==> src/rtl/timer_sequencer.sv <==
// timer_sequencer: on an upstream request, drives a companion N-cycle START/READY/RESET timer a programmed number of times.
// Optional WAIT-state watchdog is built when TIMER_SEQUENCER_WATCHDOG_EN is defined.
module timer_sequencer #(
  parameter int N        = 8,
  parameter int WD_LIMIT = 2 * N
) (
  input  logic       CLK,
  input  logic       N_RESET,
  input  logic       REQ,
  input  logic [7:0] REPEATS,
  output logic       START,
  output logic       RESET,
  input  logic       READY,
  output logic       BUSY,
  output logic       DONE,
  output logic       ERR,
  output logic [7:0] COUNT,
  output logic [2:0] fsm_state
);

  // Handshake: START and RESET are one-cycle Moore pulses toward the timer (RESET held only in FAULT);
  // READY is a level sampled only in WAIT, and REQ=0 in WAIT wins over READY.
  typedef enum logic [2:0] {
    S_IDLE  = 3'd0,
    S_ARM   = 3'd1,
    S_WAIT  = 3'd2,
    S_CLEAR = 3'd3,
    S_DONE  = 3'd4,
    S_ABORT = 3'd5,
    S_FAULT = 3'd6
  } state_t;

  state_t     state;
  state_t     next_state;
  logic [7:0] remaining;

  if (N < 3 || WD_LIMIT < N) begin : g_param_check
    $error("timer_sequencer: requires N >= 3 and WD_LIMIT >= N");
  end

`ifdef TIMER_SEQUENCER_WATCHDOG_EN
  localparam int WD_W = $clog2(WD_LIMIT + 1);
  logic [WD_W-1:0] wd;

  always_ff @(posedge CLK or negedge N_RESET) begin
    if (!N_RESET) begin
      wd <= '0;
    end else if (state == S_ARM) begin
      wd <= '0;
    end else if (state == S_WAIT && REQ && !READY && wd != WD_W'(WD_LIMIT)) begin
      wd <= wd + WD_W'(1);
    end
  end
`endif

  always_ff @(posedge CLK or negedge N_RESET) begin
    if (!N_RESET) begin
      state <= S_IDLE;
    end else begin
      state <= next_state;
    end
  end

  always_comb begin
    next_state = state;
    case (state)
      S_IDLE: begin
        if (REQ) next_state = (REPEATS != 8'd0) ? S_ARM : S_DONE;
      end
      S_ARM: next_state = REQ ? S_WAIT : S_ABORT;
      S_WAIT: begin
        if (!REQ) next_state = S_ABORT;
        else if (READY) next_state = S_CLEAR;
`ifdef TIMER_SEQUENCER_WATCHDOG_EN
        else if (wd == WD_W'(WD_LIMIT - 1)) next_state = S_FAULT;
`endif
      end
      // The timer is cleared in this cycle, so a dropped request needs no extra ABORT pulse.
      S_CLEAR: begin
        if (!REQ) next_state = S_IDLE;
        else if (remaining == 8'd1) next_state = S_DONE;
        else next_state = S_ARM;
      end
      S_DONE:  if (!REQ) next_state = S_IDLE;
      S_ABORT: next_state = S_IDLE;
      S_FAULT: if (!REQ) next_state = S_IDLE;
      default: next_state = S_IDLE;
    endcase
  end

  always_ff @(posedge CLK or negedge N_RESET) begin
    if (!N_RESET) begin
      remaining <= 8'd0;
      COUNT     <= 8'd0;
    end else if (state == S_IDLE && REQ) begin
      remaining <= REPEATS;
      COUNT     <= 8'd0;
    end else if (state == S_CLEAR) begin
      remaining <= remaining - 8'd1;
      COUNT     <= COUNT + 8'd1;
    end
  end

  always_comb begin
    START = 1'b0;
    RESET = 1'b0;
    BUSY  = 1'b0;
    DONE  = 1'b0;
    ERR   = 1'b0;
    case (state)
      S_ARM: begin
        START = 1'b1;
        BUSY  = 1'b1;
      end
      S_WAIT: BUSY = 1'b1;
      S_CLEAR, S_ABORT: begin
        RESET = 1'b1;
        BUSY  = 1'b1;
      end
      S_DONE: DONE = 1'b1;
      S_FAULT: begin
        RESET = 1'b1;
`ifdef TIMER_SEQUENCER_WATCHDOG_EN
        ERR   = 1'b1;
`endif
      end
      default: ;
    endcase
  end

  assign fsm_state = state;

endmodule

==> config.mk <==
export PLATFORM = asap7
export DESIGN_NAME = timer_sequencer
export DESIGN_NICKNAME = d
export VERILOG_FILES = /design/src/rtl/timer_sequencer.sv
export SDC_FILE = /design/constraint.sdc
export NUM_CORES = 1
export LEC_CHECK = 0
export BUFFER_PORTS_ARGS = -buffer_cell BUFx2_ASAP7_75t_R
export CAP_MARGIN = 20
export CORE_UTILIZATION = 30
export CORNER = BC
export DETAILED_ROUTE_END_ITERATION = 8
export PLACE_DENSITY = 0.59
export SETUP_SLACK_MARGIN = 30.0
export SYNTH_ARGS = -nofsm -noshare
export SYNTH_HDL_FRONTEND = slang
export SYNTH_SLANG_ARGS = --single-unit
==> constraint.sdc <==
# times in ps, capacitances in fF
create_clock -name CLK -period 190 [get_ports CLK]
set_clock_uncertainty 10 [all_clocks]
set_input_delay 19 -clock CLK [delete_from_list [all_inputs] [get_ports CLK]]
set_output_delay 19 -clock CLK [all_outputs]
set_load 0.5 [all_outputs]
==> asap7_excerpts/config.mk <==
# From asap7/config.mk (excerpt)
# A value set with ?= is a default, which the design's own settings replace.
export DONT_USE_CELLS          = *x1p*_ASAP7* *xp*_ASAP7*
export DONT_USE_CELLS          += SDF* ICG*
export IO_PLACER_H             ?= M4
export IO_PLACER_V             ?= M5
export MIN_ROUTING_LAYER       ?= M2
export MIN_CLK_ROUTING_LAYER   ?= M4
export MAX_ROUTING_LAYER       ?= M7
==> asap7_excerpts/tech.lef <==
# From asap7/lef/asap7_tech_1x_201209.lef (excerpt)
LAYER M2
  TYPE ROUTING ;
  DIRECTION HORIZONTAL ;
  WIDTH 0.018 ;
  PITCH 0.045 0.036 ;
END M2
LAYER M3
  TYPE ROUTING ;
  DIRECTION VERTICAL ;
  PITCH 0.036 ;
  WIDTH 0.018 ;
END M3
LAYER M4
  TYPE ROUTING ;
  DIRECTION HORIZONTAL ;
  PITCH 0.048 ;
  WIDTH 0.024 ;
END M4
LAYER M5
  TYPE ROUTING ;
  DIRECTION VERTICAL ;
  PITCH 0.048 ;
  WIDTH 0.024 ;
END M5
LAYER M6
  TYPE ROUTING ;
  DIRECTION HORIZONTAL ;
  PITCH 0.064 ;
  WIDTH 0.032 ;
END M6
LAYER M7
  TYPE ROUTING ;
  DIRECTION VERTICAL ;
  PITCH 0.064 ;
  WIDTH 0.032 ;
  TYPE ROUTING ;
  DIRECTION VERTICAL ;
END M7
# From asap7/lef/asap7sc7p5t_28_R_1x_220121a.lef (excerpt)
SITE asap7sc7p5t
  CLASS CORE ;
  SIZE 0.054 BY 0.270 ;
END asap7sc7p5t
==> asap7_excerpts/setRC.tcl <==
# From asap7/setRC.tcl (excerpt)
# Resistance in kohm and capacitance in fF, per um of wire. Final timing uses extracted values instead.
set_layer_rc -layer M2 -resistance 4.62311E-02 -capacitance 1.84542E-01
set_layer_rc -layer M3 -resistance 3.63251E-02 -capacitance 1.53955E-01
set_layer_rc -layer M4 -resistance 2.03083E-02 -capacitance 1.89434E-01
set_layer_rc -layer M5 -resistance 1.93005E-02 -capacitance 1.71593E-01
set_layer_rc -layer M6 -resistance 1.18619E-02 -capacitance 1.76146E-01
set_layer_rc -layer M7 -resistance 1.25311E-02 -capacitance 1.47030E-01
set_wire_rc -signal -resistance 3.23151E-02 -capacitance 1.73323E-01
set_wire_rc -clock -resistance 5.13971E-02 -capacitance 1.44549E-01
==> asap7_excerpts/cells.lib <==
/* Excerpt of the cell library that the flow read, with its values unchanged. It holds, for a
   selection of cell families, the type with the most total area after synthesis of run 1. It also
   covers part of the worst setup path after synthesis of run 1. Some of that path's arcs have their
   delay table, with only the index points near the path's slews and loads. All files have the units
   and conditions of the first. Everything else is left out. */
/* asap7/lib/NLDM/asap7sc7p5t_AO_RVT_FF_nldm_211120.lib.gz */
library (asap7sc7p5t_AO_RVT_FF_nldm_211120) {
  delay_model : table_lookup;
  capacitive_load_unit (1,ff);
  leakage_power_unit : "1pW";
  time_unit : "1ps";
  voltage_unit : "1V";
  input_threshold_pct_fall : 50;
  input_threshold_pct_rise : 50;
  nom_temperature : 0;
  nom_voltage : 0.77;
  output_threshold_pct_fall : 50;
  output_threshold_pct_rise : 50;
  slew_lower_threshold_pct_fall : 10;
  slew_lower_threshold_pct_rise : 10;
  slew_upper_threshold_pct_fall : 90;
  slew_upper_threshold_pct_rise : 90;
  operating_conditions (PVT_0P77V_0C) {
    process : 1;
    temperature : 0;
    voltage : 0.77;
  }
  cell (AO21x1_ASAP7_75t_R) {
    area : 0.08748;
    leakage_power () {
      value : 82.0151;
    }
    pin (Y) {
      direction : output;
      function : "(A1 * A2) + (B)";
    }
    pin (A1) {
      direction : input;
      capacitance : 0.620008;
    }
    pin (A2) {
      direction : input;
      capacitance : 0.634173;
    }
    pin (B) {
      direction : input;
      capacitance : 0.634463;
    }
  }
}
/* asap7/lib/NLDM/asap7sc7p5t_INVBUF_RVT_FF_nldm_220122.lib.gz */
library (asap7sc7p5t_INVBUF_RVT_FF_nldm_211120) {
  lu_table_template (delay_template_7x7_x1) {
    variable_1 : input_net_transition;
    variable_2 : total_output_net_capacitance;
  }
  cell (BUFx4f_ASAP7_75t_R) {
    area : 0.11664;
    pin (Y) {
      direction : output;
      function : "A";
      timing () {
        related_pin : "A";
        timing_sense : positive_unate;
        timing_type : combinational;
        cell_fall (delay_template_7x7_x1) {
          index_1 ("20, 40");
          index_2 ("5.76, 11.52");
          values ( \
            "19.7144, 23.497", \
            "24.4244, 28.3201" \
          );
        }
      }
    }
    pin (A) {
      direction : input;
      capacitance : 1.08995;
    }
  }
}
/* asap7/lib/NLDM/asap7sc7p5t_OA_RVT_FF_nldm_211120.lib.gz */
library (asap7sc7p5t_OA_RVT_FF_nldm_211120) {
  lu_table_template (delay_template_7x7_x1) {
    variable_1 : input_net_transition;
    variable_2 : total_output_net_capacitance;
  }
  cell (OAI21x1_ASAP7_75t_R) {
    area : 0.11664;
    leakage_power () {
      value : 91.5746;
    }
    pin (Y) {
      direction : output;
      function : "(!A1 * !A2) + (!B)";
      timing () {
        related_pin : "A1";
        timing_sense : negative_unate;
        timing_type : combinational;
        cell_rise (delay_template_7x7_x1) {
          index_1 ("10, 20");
          index_2 ("0.72, 1.44");
          values ( \
            "9.12952, 11.0154", \
            "11.6419, 13.9745" \
          );
        }
      }
    }
    pin (A1) {
      direction : input;
      capacitance : 1.23921;
    }
    pin (A2) {
      direction : input;
      capacitance : 1.07892;
    }
    pin (B) {
      direction : input;
      capacitance : 1.37889;
    }
  }
}
/* asap7/lib/NLDM/asap7sc7p5t_SIMPLE_RVT_FF_nldm_211120.lib.gz */
library (asap7sc7p5t_SIMPLE_RVT_FF_nldm_250407) {
  lu_table_template (delay_template_7x7) {
    variable_1 : input_net_transition;
    variable_2 : total_output_net_capacitance;
  }
  cell (AND3x1_ASAP7_75t_R) {
    area : 0.08748;
    cell_leakage_power : 64.4823;
    leakage_power () {
      value : 64.4823;
    }
    pin (Y) {
      direction : output;
      function : "(A * B * C)";
    }
    pin (A) {
      direction : input;
      capacitance : 0.653322;
    }
    pin (B) {
      direction : input;
      capacitance : 0.612447;
    }
    pin (C) {
      direction : input;
      capacitance : 0.645417;
    }
  }
  cell (AND3x2_ASAP7_75t_R) {
    area : 0.10206;
    pin (Y) {
      direction : output;
      function : "(A * B * C)";
      timing () {
        related_pin : "B";
        timing_sense : positive_unate;
        timing_type : combinational;
        cell_rise (delay_template_7x7) {
          index_1 ("5, 10, 20");
          index_2 ("1.44, 2.88");
          values ( \
            "20.4906, 23.4198", \
            "21.4611, 24.3906", \
            "23.4622, 26.3911" \
          );
        }
      }
    }
    pin (A) {
      direction : input;
      capacitance : 0.654126;
    }
    pin (B) {
      direction : input;
      capacitance : 0.612335;
    }
    pin (C) {
      direction : input;
      capacitance : 0.645518;
    }
  }
  cell (OR5x1_ASAP7_75t_R) {
    area : 0.11664;
    pin (Y) {
      direction : output;
      function : "(A) + (B) + (C) + (D) + (E)";
      timing () {
        related_pin : "D";
        timing_sense : positive_unate;
        timing_type : combinational;
        cell_fall (delay_template_7x7) {
          index_1 ("10, 20");
          index_2 ("1.44, 2.88, 5.76");
          values ( \
            "35.1254, 40.2692, 48.7728", \
            "36.7786, 41.9195, 50.4247" \
          );
        }
      }
    }
    pin (A) {
      direction : input;
      capacitance : 0.56734;
    }
    pin (B) {
      direction : input;
      capacitance : 0.522478;
    }
    pin (C) {
      direction : input;
      capacitance : 0.520474;
    }
    pin (D) {
      direction : input;
      capacitance : 0.52088;
    }
    pin (E) {
      direction : input;
      capacitance : 0.561649;
    }
  }
  cell (XNOR2x2_ASAP7_75t_R) {
    area : 0.16038;
    cell_leakage_power : 154.365;
    leakage_power () {
      value : 154.365;
    }
    pin (Y) {
      direction : output;
      function : "(A * B) + (!A * !B)";
    }
    pin (A) {
      direction : input;
      capacitance : 1.08224;
    }
    pin (B) {
      direction : input;
      capacitance : 1.01434;
    }
  }
}
/* asap7/lib/NLDM/asap7sc7p5t_SEQ_RVT_FF_nldm_220123.lib */
library (asap7sc7p5t_SEQ_RVT_FF_nldm_220123) {
  lu_table_template (delay_template_7x7) {
    variable_1 : input_net_transition;
    variable_2 : total_output_net_capacitance;
  }
  cell (DFFASRHQNx1_ASAP7_75t_R) {
    area : 0.37908;
    leakage_power () {
      value : 190.671;
    }
    pin (QN) {
      direction : output;
      function : "IQN";
      timing () {
        related_pin : "CLK";
        timing_sense : non_unate;
        timing_type : rising_edge;
        cell_fall (delay_template_7x7) {
          index_1 ("5, 10, 20");
          index_2 ("0.72, 1.44, 2.88");
          values ( \
            "36.5224, 40.4407, 46.7566", \
            "38.0546, 41.9779, 48.2945", \
            "40.8568, 44.7739, 51.0991" \
          );
        }
      }
    }
    pin (CLK) {
      direction : input;
      capacitance : 0.503152;
    }
    pin (D) {
      direction : input;
      capacitance : 0.623429;
    }
    pin (RESETN) {
      direction : input;
      capacitance : 0.802909;
    }
    pin (SETN) {
      direction : input;
      capacitance : 1.16446;
    }
    ff (IQN,IQNN) {
      clear : "!SETN";
      clocked_on : "CLK";
      next_state : "!D";
      preset : "!RESETN";
    }
  }
}
Word-level counts from Yosys, hierarchy flattened
Cells that the tools add are included.
{"block": "op_classes", "addsub": 2, "reduce_logical": 8, "n_eq_ne": 10, "mux": 17}
{"cell": "8-bit 2-to-1 mux", "n": 4}
{"cell": "3-bit 2-to-1 mux", "n": 8}
{"cell": "3-bit one-hot mux with 5 select lines", "n": 1}
{"cell": "3-bit == test, second input constant", "n": 3}
{"cell": "8-bit by 1-bit adder with 8-bit output, second input constant", "n": 1}
{"cell": "8-bit by 1-bit == test with 1-bit output, second input constant", "n": 1}
{"cell": "8-bit nonzero test", "n": 1}
{"cell": "8-bit by 1-bit subtractor with 8-bit output, second input constant", "n": 1}
{"cell": "3-bit by 2-bit == test with 1-bit output, second input constant", "n": 2}
{"cell": "1-bit 2-to-1 mux", "n": 4}
{"cell": "2-bit inequality test, second input constant", "n": 2}
{"cell": "4-bit OR reduction", "n": 1}
{"cell": "3-bit by 1-bit == test with 1-bit output, second input constant", "n": 1}
{"cell": "3-bit zero test", "n": 1}
{"cell": "3-bit inequality test, second input constant", "n": 1}
{"cell": "3-bit AND reduction", "n": 1}
{"cell": "3-bit OR reduction", "n": 1}
{"cell": "2-bit nonzero test", "n": 1}
{"cell": "2-bit OR reduction", "n": 1}
{"cell": "1-bit logical AND", "n": 1}
{"block": "word_totals", "in_bits": 12, "elab_cells": 40, "regBits": 19}

Longest topological paths before layout
Gate-level depths: netlist of run 1.
{"block": "logic_depth", "depth_word": 4, "ltp_mapped": 6, "depth_no_buf": 4}

Least setup slack after synthesis of run 1
OpenSTA, ideal clock, no wires.
{"block": "synth_timing", "path_type": "register to register", "start": "register state[1], in the netlist fsm_state[1]", "end": "register COUNT[7]", "setup_time_ps": 14.8, "setup_slack_ps": 10.0, "stages_incl_launch_ff": 6, "arrival_ps": 155.1, "period_less_slack_ps": 180.0, "t_required_ps": 165.2, "path_cell_list": "DFFASRHQNx1 > BUFx4f > OR5x1 > BUFx6f > OAI21x1 > AND3x2"}
{"block": "synth_via", "elab_chain_len": 3, "elab_cells_between_ends": 5, "classes_between": "eq/ne: 1; mux: 1; reduce/logical: 3"}
{"element": "start: declaration", "line_no": "33", "rtl": "state_t state;"}
{"element": "start signal: assignment", "line_no": "60", "rtl": "state <= next_state;"}
{"element": "3-bit zero test", "line_no": "95", "rtl": "end else if (state == S_IDLE && REQ) begin"}
{"element": "1-bit logical AND", "line_no": "95"}
{"element": "8-bit 2-to-1 mux or 2-bit nonzero test (tied branches)"}
{"element": "end signal: assignment", "line_no": "100", "rtl": "COUNT <= COUNT + 8'd1;"}
{"element": "end: declaration", "line_no": "17", "rtl": "output logic [7:0] COUNT,"}
Parallel ways exist; a longest one is shown, timed or not.
A chain may end at the register's enable or synchronous reset.

Final worst setup path of run 1
{"block": "layout_timing", "start": "register state[2], in the netlist fsm_state[2]", "end": "register COUNT[2]"}
Same word-level chain as after synthesis.

Use of the excerpt's cells after synthesis of run 1
{"lib_cell": "DFFASRHQNx1", "n": 19, "total_area_um2": 7.203}
{"lib_cell": "OAI21x1", "n": 10, "total_area_um2": 1.166}
{"lib_cell": "XNOR2x2", "n": 5, "total_area_um2": 0.802}
{"lib_cell": "AND3x1", "n": 8, "total_area_um2": 0.700}
{"lib_cell": "AO21x1", "n": 7, "total_area_um2": 0.612}
{"lib_cell": "BUFx4f", "n": 2, "total_area_um2": 0.233}
{"lib_cell": "OR5x1", "n": 1, "total_area_um2": 0.117}
{"lib_cell": "AND3x2", "n": 1, "total_area_um2": 0.102}
{"lib_cell": "types not in the excerpt (25)", "n": 74, "total_area_um2": 6.707}
{"lib_cell": "total", "n": 127, "total_area_um2": 17.642}

Slew, load and delay along the worst setup path after synthesis of run 1
OpenSTA, ideal clock, no wires.
{"block": "synth_path_start", "path_type": "register to register", "launch_clk_at_ps": 0.0}
{"lib_cell": "DFFASRHQNx1", "pins": "CLK -> QN", "edge_in_out": "rise -> fall", "input_transition_ps": 0.0, "fanout": 3, "load_cap_fF": 2.31, "cell_delay_ps": 42.7}
{"lib_cell": "BUFx4f", "pins": "A -> Y", "edge_in_out": "fall -> fall", "input_transition_ps": 23.8, "fanout": 10, "load_cap_fF": 8.38, "cell_delay_ps": 22.3}
{"lib_cell": "OR5x1", "pins": "D -> Y", "edge_in_out": "fall -> fall", "input_transition_ps": 14.1, "fanout": 3, "load_cap_fF": 2.86, "cell_delay_ps": 40.9}
{"lib_cell": "BUFx6f", "pins": "A -> Y", "edge_in_out": "fall -> fall", "input_transition_ps": 22.5, "fanout": 10, "load_cap_fF": 8.74, "cell_delay_ps": 20.1}
{"lib_cell": "OAI21x1", "pins": "A1 -> Y", "edge_in_out": "fall -> rise", "input_transition_ps": 11.2, "fanout": 1, "load_cap_fF": 0.61, "cell_delay_ps": 9.2}
{"lib_cell": "AND3x2", "pins": "B -> Y", "edge_in_out": "rise -> rise", "input_transition_ps": 10.8, "fanout": 1, "load_cap_fF": 0.62, "cell_delay_ps": 20.0}
{"block": "synth_path_end", "arrival_ps": 155.1, "t_required_ps": 165.2, "setup_slack_ps": 10.0}

==> results of run 1 <==
[cell families after synthesis]
logic type	share of synthesized area (%)
DFF	40.83
and+or+nand+nor	22.31
other	0.4959
xor gates and xnor gates	4.545
AOI/OAI and AO/OA	22.73
buffers and inverters	9.091
[sequential cells by signal (all words and copies together) (netlist names)]
signal / count
COUNT: 8
fsm_state: 3
remaining: 8
[metal layers]
layer  wire, um  up-vias  part of all wire, %  GRT usage, %
M6            0        0                    0             0
M5           10        0                  2.6         1.750
M7            0        -                    0             0
M1            -      586                    -             -
M2          154      811                   40         11.92
M3          179       72                   46         9.274
M4           42       16                   11         2.313
[final timing paths]
path / from / to / slack (ps) / cells past startpoint
min: N_RESET / COUNT[7] / -0.9 / 3
max in group asynchronous: N_RESET / remaining[2] / 152 / 3
min in group CLK: REPEATS[1] / remaining[1] / 2 / 3
max: fsm_state[2] / COUNT[2] / 4 / 6
min reg2reg: remaining[7] / remaining[7] / 29 / 1
max reg2reg: fsm_state[2] / COUNT[2] / 4 / 6
[timing repair]
item,in CTS,in global routing
gates cloned,1,0
setup buffers,5,9
setup endpoints to repair,24,24
pin swaps,6,7
gates resized for setup,12,11
hold buffers,14,1
endpoints found under the hold margin,28,1
[power groups by stage]
stage / registers [mW] / clock network (mW) / logic [mW]
after floorplan: 0.235 / 0 / 0.366
after global placement: 0.244 / 0 / 0.444
after detailed placement: 0.243 / 0 / 0.443
after CTS: 0.235 / 0.109 / 0.500
after global routing: 0.239 / 0.114 / 0.598
final: 0.236 / 0.109 / 0.577
[synth_stat cells (3+ instances only)]
master       instances  share of area (%)
OR2x2                3                1.5
OR3x1                6                3.0
XNOR2x2              5                4.5
AOI21x1              3                2.0
AND3x1               8                4.0
OA21x2               3                1.7
OA211x2              5                3.3
BUFx2                3                1.2
NOR2x1               4                2.0
OR4x1                4                2.3
NAND2x1              4                2.0
INVx1               14                3.5
DFFASRHQNx1         19                 41
AO21x1               7                3.5
AND2x2               6                3.0
OAI21x1             10                6.6
[layout by cell type, fill, tap and decap left out, drive strengths merged, types with 3 or more instances in the layout]
cell type | netlist | final
INV | 16 | 16
OR3 | 6 | 6
AND2 | 6 | 6
NAND2 | 4 | 4
OA21 | 3 | 3
XNOR2 | 5 | 5
DFFASRHQN | 19 | 19
AOI21 | 3 | 3
TIEHI | 1 | 19
OA211 | 5 | 5
NOR2 | 4 | 4
OR2 | 3 | 3
OR4 | 4 | 4
OAI21 | 10 | 10
BUF | 8 | 71
AND3 | 9 | 9
AO21 | 7 | 7
[stage by stage]
step / hold slack (ps) / instance area, um^2 / setup slack [ps] / utilization, %
floorplan: -7.904 / 18.62 / 13.41 / -
global placement: 18.88 / 22.29 / 8.365 / 38.73
detailed placement: 19.51 / 22.29 / 7.757 / 38.73
CTS: 0.3559 / 24.67 / 5.586 / 42.86
global route: 0.5277 / 26.04 / 1.379 / 45.24
finish: -0.8526 / 26.04 / 4.050 / 45.24
[cell type report]
cell class	instances	area, um^2	area share (%)
Multi-Input combinational cell	82	9.273	35.61
Sequential cell	19	7.203	27.66
Timing Repair Buffer	67	5.774	22.17
Tap cell	56	1.633	6.271
Tie cell	20	0.8748	3.359
Inverter	16	0.8311	3.191
Clock buffer	4	0.4520	1.736
[worst register-to-register path, delay by kind of cell, from the launching register on]
| kind | cells | stage delay, ps |
|---|---|---|
| flops | 1 | 52 |
| simple gates | 2 | 48 |
| xor+xnor | 1 | 23 |
| buf+inv | 3 | 43 |
==> impl_results.md, run 1 <==
* Placed cells at 230
* Cells after synthesis at ~130
* Psw at roughly 0.35 mW
* Comb pwr share at a little over three fifths
* First-pass iteration count of the detailed router at 3
* Yosys reg bits at 19
* Setup crit end kind: flip-flop
* CP required at around 200 ps
* Clock power share at 11.8%
* Worst-path fanout max at 12
* Power share of the sequential group at 25.6%
* Inserted Clock Buffers at 3
* Status: complete, but fails checks
* Kind of start point of the critical path: flip-flop
* Most used DFF post-synth: DFFASRHQNx1
* Clock-pin slew on the worst setup and hold paths at between 20 and 30 ps
* Num Clock Sinks at 19
* Total Power at 0.9216 mW
* Worst-Margin Slew at ~69 ps
* Worst relative slew slack at approximately four fifths
* CP bufs+invs at 3
* RSZ-0062 raised after global routing: true
* Final setup vio count at 0
* Peak supply drop at between 5000 and 6000 uV
* Critical path type: reg -> reg
* Failing checks: negative hold slack
* DR iter-0 viols at 47
* Via density per instance at 5.625
* Final wirelength at slightly below 400 um
* Via count at ~1500
* F_max at 5.378 GHz
* Max_cap viols at 0
* Fin crit period at between 150 and 200 ps
* Synth cell types at 33
* HP Class: in -> async
* H-tree levels at 1
* Crit-path max cell delay at around 52 ps
* Post-synth ARST share at 100.0%
* Hold Worst Slack at -0.8526 ps
* Largest net degree at the start of global routing at 20
* Pleak at between 10 and 15 nW
* Post-Syn Area per Cell at ~0.14 um^2
* Clk Latency, worst-skew pair at 35 ps
* Crit-path leading delay family: flip-flops
* Fin nets at 221
* Worst path cell trace: BUFx3 -> INVx5 -> OR5x1 -> BUFx6f -> XNOR2x2 -> AND2x2
* Number of I/O pins at 28
* I/O Buffers at 26
* DR DRC count at 0
* Grt ovf at 0
* TritonCTS clock tree: done
* Hold Vio Cnt, Final at 1
* Core area at between 50 and 60 um^2
* Pwr/cell area at 35390 mW/mm^2
* Non-filler instance count after layout at between 200 and 300
* Seq/Total Area, Yosys at between 40 and 50%
* Global-route wire length before repair at between 500 and 600 um
* Tcrit/Tclk final at 97.87%
* Area added between synthesis and finish at 47.60%
* Slew Limit Fails at 0
* Final sum of negative setup slack at 0 ps
* Share of cells above drive strength 1 at between 50% and 60%
* Total die area at 93.47 um^2
* Root Driver: BUFx2
* Synth Cell Area at ~18 um^2
* Arrival @ worst endpoint at approximately 200 ps
* # fillers at 293
* Starting Density at ~31%
* Row count at 28
* Final ANT Viol Nets at 0
* Placer Congestion at just over 0.5
* Max Root-Sink Buffers at 2
* DR WL/cell at ~1.5 um
* Internal power at roughly 0.57 mW
* Critical-path top delay cell: DFFASRHQNx1
* Die height at about 9.7 um
* Vias in the first global route at about 1300
* Sw Share at 37.61%
* Antenna Cells at 0
* Overall Global Routing Usage at under 10%
* Die Wd at ~9.7 um
* YS warnings at 1
* HPWL Detailed at between 200 and 300 um
(Power assumes the default switching activity.)
==> run 2: changes to the inputs <==
--- a/config.mk
+++ b/config.mk
@@ -10,4 +10,5 @@
 export CORE_UTILIZATION = 30
 export CORNER = BC
+export CTS_BUF_LIST = BUFx4_ASAP7_75t_R BUFx8_ASAP7_75t_R BUFx16f_ASAP7_75t_R
 export DETAILED_ROUTE_END_ITERATION = 8
 export PLACE_DENSITY = 0.59
--- a/constraint.sdc
+++ b/constraint.sdc
@@ -4,3 +4,3 @@
 set_input_delay 19 -clock CLK [delete_from_list [all_inputs] [get_ports CLK]]
 set_output_delay 19 -clock CLK [all_outputs]
-set_load 0.5 [all_outputs]
+set_load 1 [all_outputs]
==> impl_results.md, run 2 (synthesis gave the netlist of run 1 again) <==
* Via density per instance at 5.575 (-0.90%)
* H-tree levels at 1 (unchanged)
* Fin nets at 225 (+1.8%)
* Max_cap viols at 0 (unchanged)
* Number of I/O pins at 28 (unchanged)
* Area of the multi-input gates at 9.200 um^2 (-0.79%)
* M3 GRT Util at 10.98% (+1.7 points)
* Fin crit period at 182.5 ps (-3.416 ps)
* Die Wd at 9.668 um (unchanged)
* Clock-pin slew on the worst setup and hold paths at 16 ps (-10 ps)
* Final ANT Viol Nets at 0 (unchanged)
* Worst relative slew slack at 79.32% (+0.84 points)
* Share of cells above drive strength 1 at 52.36% (+0.44 points)
* Via count at 1494 (+0.61%)
* Psw at 0.3485 mW (+0.55%)
* Vias in the first global route at 1431 (+8.7%)
* Setup crit end kind: primary output
* DR WL/cell at 1.444 um (-1.7%)
* Worst-Margin Slew at 66.19 ps (-2.697 ps)
* Gr busiest metal: M2
* Final wirelength at 387 um (-0.26%)
* Num Clock Sinks at 19 (unchanged)
* Peak supply drop at 6012 uV (+5.4%)
* Slew Limit Fails at 0 (unchanged)
* DR DRC count at 0 (unchanged)
* Hold Worst Slack at 4.013 ps (+4.866 ps)
* Global-route wire length before repair at 620 um (+4.0%)
* Inserted Clock Buffers at 3 (unchanged)
* Clk Latency, worst-skew pair at 39 ps (+4 ps)
* Internal power at 0.5444 mW (-5.3%)
* Final setup vio count at 0 (unchanged)
* Placer Congestion at 0.4927 (-2.4%)
* Clock power share at 10.0% (-1.8 points)
* Total die area at 93.47 um^2 (unchanged)
* Hold Vio Cnt, Final at 0 (-1)
* Pwr/cell area at 34290 mW/mm^2 (-3.1%)
* Commonest non-fill, non-tap cells in the layout: 41 x BUFx2, 24 x BUFx3, 19 x DFFASRHQNx1, 19 x TIEHIx1, 13 x INVx1
* Worst-path fanout max at 3 (-9)
* Comb pwr share at 64.0% (+1.4 points)
* Largest net degree at the start of global routing at 20 (unchanged)
* Row count at 28 (unchanged)
* Power share of the sequential group at 26.0% (+0.4 points)
* Status: complete, no violations
* M2 Use GR at 11.39% (-0.53 points)
* First-pass iteration count of the detailed router at 2 (-1)
* Kind of start point of the critical path: flip-flop
* M4 Track Usage GR at 2.313% (unchanged)
* # fillers at 308 (+5.1%)
* Tcrit/Tclk final at 96.07% (-1.8 points)
* CP required at 161 ps (-43 ps)
* Max Root-Sink Buffers at 2 (unchanged)
* Root Driver: BUFx4
* Grt ovf at 0 (unchanged)
* Overall Global Routing Usage at 5.346% (+0.20 points)
* Pleak at 14.76 nW (-0.30%)
* TritonCTS clock tree: done
* Core area at 57.56 um^2 (unchanged)
* HP Class: in -> reg
* I/O Buffers at 26 (unchanged)
* HPWL Detailed at 269.2 um (unchanged)
* Starting Density at 30.65% (unchanged)
* F_max at 5.478 GHz (+1.9%)
* Commonest non-fill, non-tap cell in the layout: BUFx2
* DR iter-0 viols at 29 (-38%)
* Register Area at 7.203 um^2 (unchanged)
* Die height at 9.668 um (unchanged)
* Critical path type: reg -> out
* Antenna Cells at 0 (unchanged)
* Final sum of negative setup slack at 0 ps (unchanged)
* Sw Share at 39.03% (+1.4 points)
* Area added between synthesis and finish at 47.60% (unchanged)
* RSZ-0062 raised after global routing: true
* Arrival @ worst endpoint at 154 ps (-46 ps)
-- run 2: cell count changes in the layout (fill, tap and decap cells not counted), moves of 2 or more --
cell,previous run,this run
BUFx6f,8,6
BUFx4,0,3
INVx2,0,2
BUFx3,21,24
-- run 2: final timing paths --
check                      slack (ps)         start  depth (start not counted)           end
setup / recovery                    7  fsm_state[2]                          5         RESET
hold / removal                      4           REQ                          3  fsm_state[1]
setup reg to reg                    9  fsm_state[0]                          5      COUNT[2]
hold reg to reg                    29  remaining[7]                          1  remaining[7]
max in group asynchronous         145       N_RESET                          4  remaining[1]
min in group asynchronous           8       N_RESET                          4      COUNT[7]
-- run 2: worst max-delay path, stage by stage, from the launching register on --
cell and delay, ps:
DFFASRHQNx1 47, BUFx3 18, INVx5 5, OR3x2 25
OAI21x1 7, BUFx3 13
-- run 2: area by class of cell --
type | instances | share of cell area, %
Sequential cell | 19 | 27.66
Clock buffer | 3 | 1.176
Timing Repair Buffer | 71 | 22.90
Multi-Input combinational cell | 82 | 35.33
Tap cell | 56 | 6.271
Inverter | 16 | 3.080
Tie cell | 20 | 3.359
Clock inverter | 1 | 0.2240
-- run 2: per-layer routing --
metal,vias up,share of wire [%],wire (um)
M4,13,10,39
M1,594,-,-
M2,815,36,139
M7,-,0,0
M6,0,0,0
M5,0,2.1,8
M3,72,52,200
-- run 2: per-stage QoR --
stage	cells	util [%]	total power [mW]	setup slack (ps)	area, um^2
finish	268	45.24	0.8929	7.466	26.04
global route	268	45.24	0.9262	3.938	26.04
CTS	264	43.97	0.8649	6.601	25.31
detailed placement	230	38.83	0.6969	5.956	22.35
global placement	230	38.83	0.6996	7.562	22.35
floorplan	145	-	0.6102	13.41	18.65
-- run 2: what timing repair did --
action / CTS / global route
setup buffers: 11 / 4
pin swaps: 6 / 6
cloned: 1 / 0
endpoints found under the hold margin: 28 / 0
endpoints found under the setup margin: 24 / 25
resized for setup: 8 / 9
hold buffers: 18 / 0
-- run 2: power groups by stage --
stage / Sequential [mW] / Combinational, mW / Clock [mW]
finish: 0.232 / 0.571 / 0.0897
global route: 0.236 / 0.595 / 0.0945
CTS: 0.232 / 0.542 / 0.0914
detailed placement: 0.250 / 0.447 / 0
global placement: 0.251 / 0.448 / 0
floorplan: 0.235 / 0.375 / 0
==> run 3: changes to the inputs <==
CORE_UTILIZATION = 55   (was 30)
PLACE_DENSITY = 0.9   (was 0.59)
==> impl_results.md, run 3 (synthesis gave the netlist of run 1 again) <==
* HP Class: in -> async
* Critical-path top delay cell: DFFASRHQNx1
* Inserted Clock Buffers at 3 (unchanged)
* Reg-to-reg setup timing slack at 4 ps (-5 ps)
* Die Wd at 7.663 um (-21%)
* Worst path cell trace: BUFx3 -> XNOR2x2 -> OAI21x1 -> BUFx3
* F_max at 5.305 GHz (-3.2%)
* Pwr/cell area at 35900 mW/mm^2 (+4.7%)
* Slew Limit Fails at 0 (unchanged)
* Worst relative slew slack at 80.86% (+1.5 points)
* Final sum of negative setup slack at 0 ps (unchanged)
* HPWL Detailed at 280.6 um (+4.2%)
* Clock-pin slew on the worst setup and hold paths at 16 ps (about the same)
* Placer Congestion at 0.4961 (+0.69%)
* Max Root-Sink Buffers at 2 (unchanged)
* Total die area at 58.72 um^2 (-37%)
* RSZ-0062 raised after global routing: true
* Die height at 7.663 um (-21%)
* Fin crit period at 188.5 ps (+5.955 ps)
* H-tree levels at 1 (unchanged)
* Starting Density at 58.17% (+28 points)
* Number of I/O pins at 28 (unchanged)
* Status: complete, but fails checks
* Overall Global Routing Usage at 9.332% (+4.0 points)
* Root Driver: BUFx4
* Area added between synthesis and finish at 42.39%
* Crit-path max cell delay at 50 ps (+3 ps)
* Row count at 20 (-29%)
* Failing checks: negative hold slack
* I/O Buffers at 26 (unchanged)
* Worst-path fanout max at 4 (+1)
* Total Power at 0.9018 mW (+1.0%)
* Kind of start point of the critical path: flip-flop
* Setup crit end kind: primary output
* DR DRC count at 0 (unchanged)
* Most used cell, CP: BUFx3
* Cell area after layout at 25.12 um^2 (-3.5%)
* Num Clock Sinks at 19 (unchanged)
* Pleak at 14.03 nW (-4.9%)
* DP Area at 21.65 um^2 (-3.1%)
* Global-route wire length before repair at 693 um (+12%)
* Peak supply drop at 23750 uV (+300%)
* Via density per instance at 6.371 (+14%)
* Reg2reg start: fsm_state[0]
* Tcrit/Tclk final at 99.20% (+3.1 points)
* Max_cap viols at 0 (unchanged)
* Worst-Margin Slew at 61.25 ps (-4.937 ps)
* Final ANT Viol Nets at 0 (unchanged)
* CP required at 161 ps (about the same)
* Final setup vio count at 0 (unchanged)
* Antenna Cells at 0 (unchanged)
* Crit-path leading delay family: flip-flops
* TritonCTS clock tree: done
* Fin nets at 218 (-3.1%)
* Largest net degree at the start of global routing at 20 (unchanged)
* Final wirelength at 430 um (+11%)
* Grt ovf at 0 (unchanged)
* Hold Worst Slack at -0.4037 ps (-4.417 ps)
* # fillers at 138 (-55%)
* Commonest non-fill, non-tap cells in the layout: 40 x BUFx2, 19 x DFFASRHQNx1, 19 x TIEHIx1
* DR iter-0 viols at 69 (+140%)
* Arrival @ worst endpoint at 159 ps (+6 ps)
* Worst setup startpoint: fsm_state[1]
* Share of cells above drive strength 1 at 51.22% (-1.1 points)
* Critical path type: reg -> out
* Clk Latency, worst-skew pair at 38 ps (about the same)
* Hold Vio Cnt, Final at 2 (+2)
* DR WL/cell at 1.755 um (+22%)
* Vias in the first global route at 1450 (+1.3%)
* Via count at 1561 (+4.5%)
* Commonest non-fill, non-tap cell in the layout: BUFx2
* CP bufs+invs at 2 (-1)
* Core area at 30.33 um^2 (-47%)
* First-pass iteration count of the detailed router at 2 (unchanged)
run 3: final timing paths:
| path | to | cells past startpoint |
|---|---|---|
| max | RESET | 4 |
| min | COUNT[2] | 3 |
| max reg2reg | remaining[6] | 6 |
| min reg2reg | remaining[7] | 1 |
| max in group asynchronous | remaining[0] | 3 |
| min in group CLK | remaining[5] | 3 |
run 3: stage by stage:
stage          hold slack [ps]  util (%)  setup slack (ps)  instances
6_report               -0.4037     82.84             1.511        245
5_1_grt                0.02325     82.84            -2.359        245
4_1_cts                 0.4390     81.92             2.654        244
3_5_place_dp             18.34     71.39             3.736        212
3_3_place_gp             17.93     71.39             7.120        212
2_1_floorplan           -7.904         -             13.41        145
run 3: routing by layer:
metal / vias to the layer above / wire, um / global-route usage, %
M1: 580 / - / -
M2: 833 / 142 / 20.67
M3: 132 / 220 / 19.29
M4: 16 / 51 / 2.191
M5: 0 / 15 / 3.391
M6: 0 / 0 / 0
M7: - / 0 / 0
run 3: worst register-to-register path, delay by kind of cell (launching register included):
kind            cells  stage delay (ps)
buf+inv             3               54
simple gates        1               30
flops               1               47
compound gates      2               32
run 3: final cells by class:
cell class                      count  area [um^2]  share of cell area [%]
Tap cell                           40        1.166                   4.643
Timing Repair Buffer               64        5.365                   21.36
Tie cell                           20       0.8748                   3.482
Inverter                           16       0.8311                   3.308
Sequential cell                    19        7.203                   28.67
Multi-Input combinational cell     82        9.273                   36.91
Clock buffer                        4       0.4082                   1.625
run 3: what timing repair did:
action                                  CTS  global route
hold endpoints to repair                 28             0
pin swaps                                 9             2
hold buffers                             16             0
gates cloned                              2             0
gates resized for setup                  12             7
setup buffers                            10             1
endpoints found under the setup margin   24            25
run 3: report_power, final:
group          total, mW  switching (mW)  internal, mW  leakage, nW
logic              0.566           0.260         0.306         11.7
registers          0.240          0.0477         0.192         2.06
clock network     0.0963          0.0459        0.0503        0.304
total              0.902           0.353         0.549         14.0
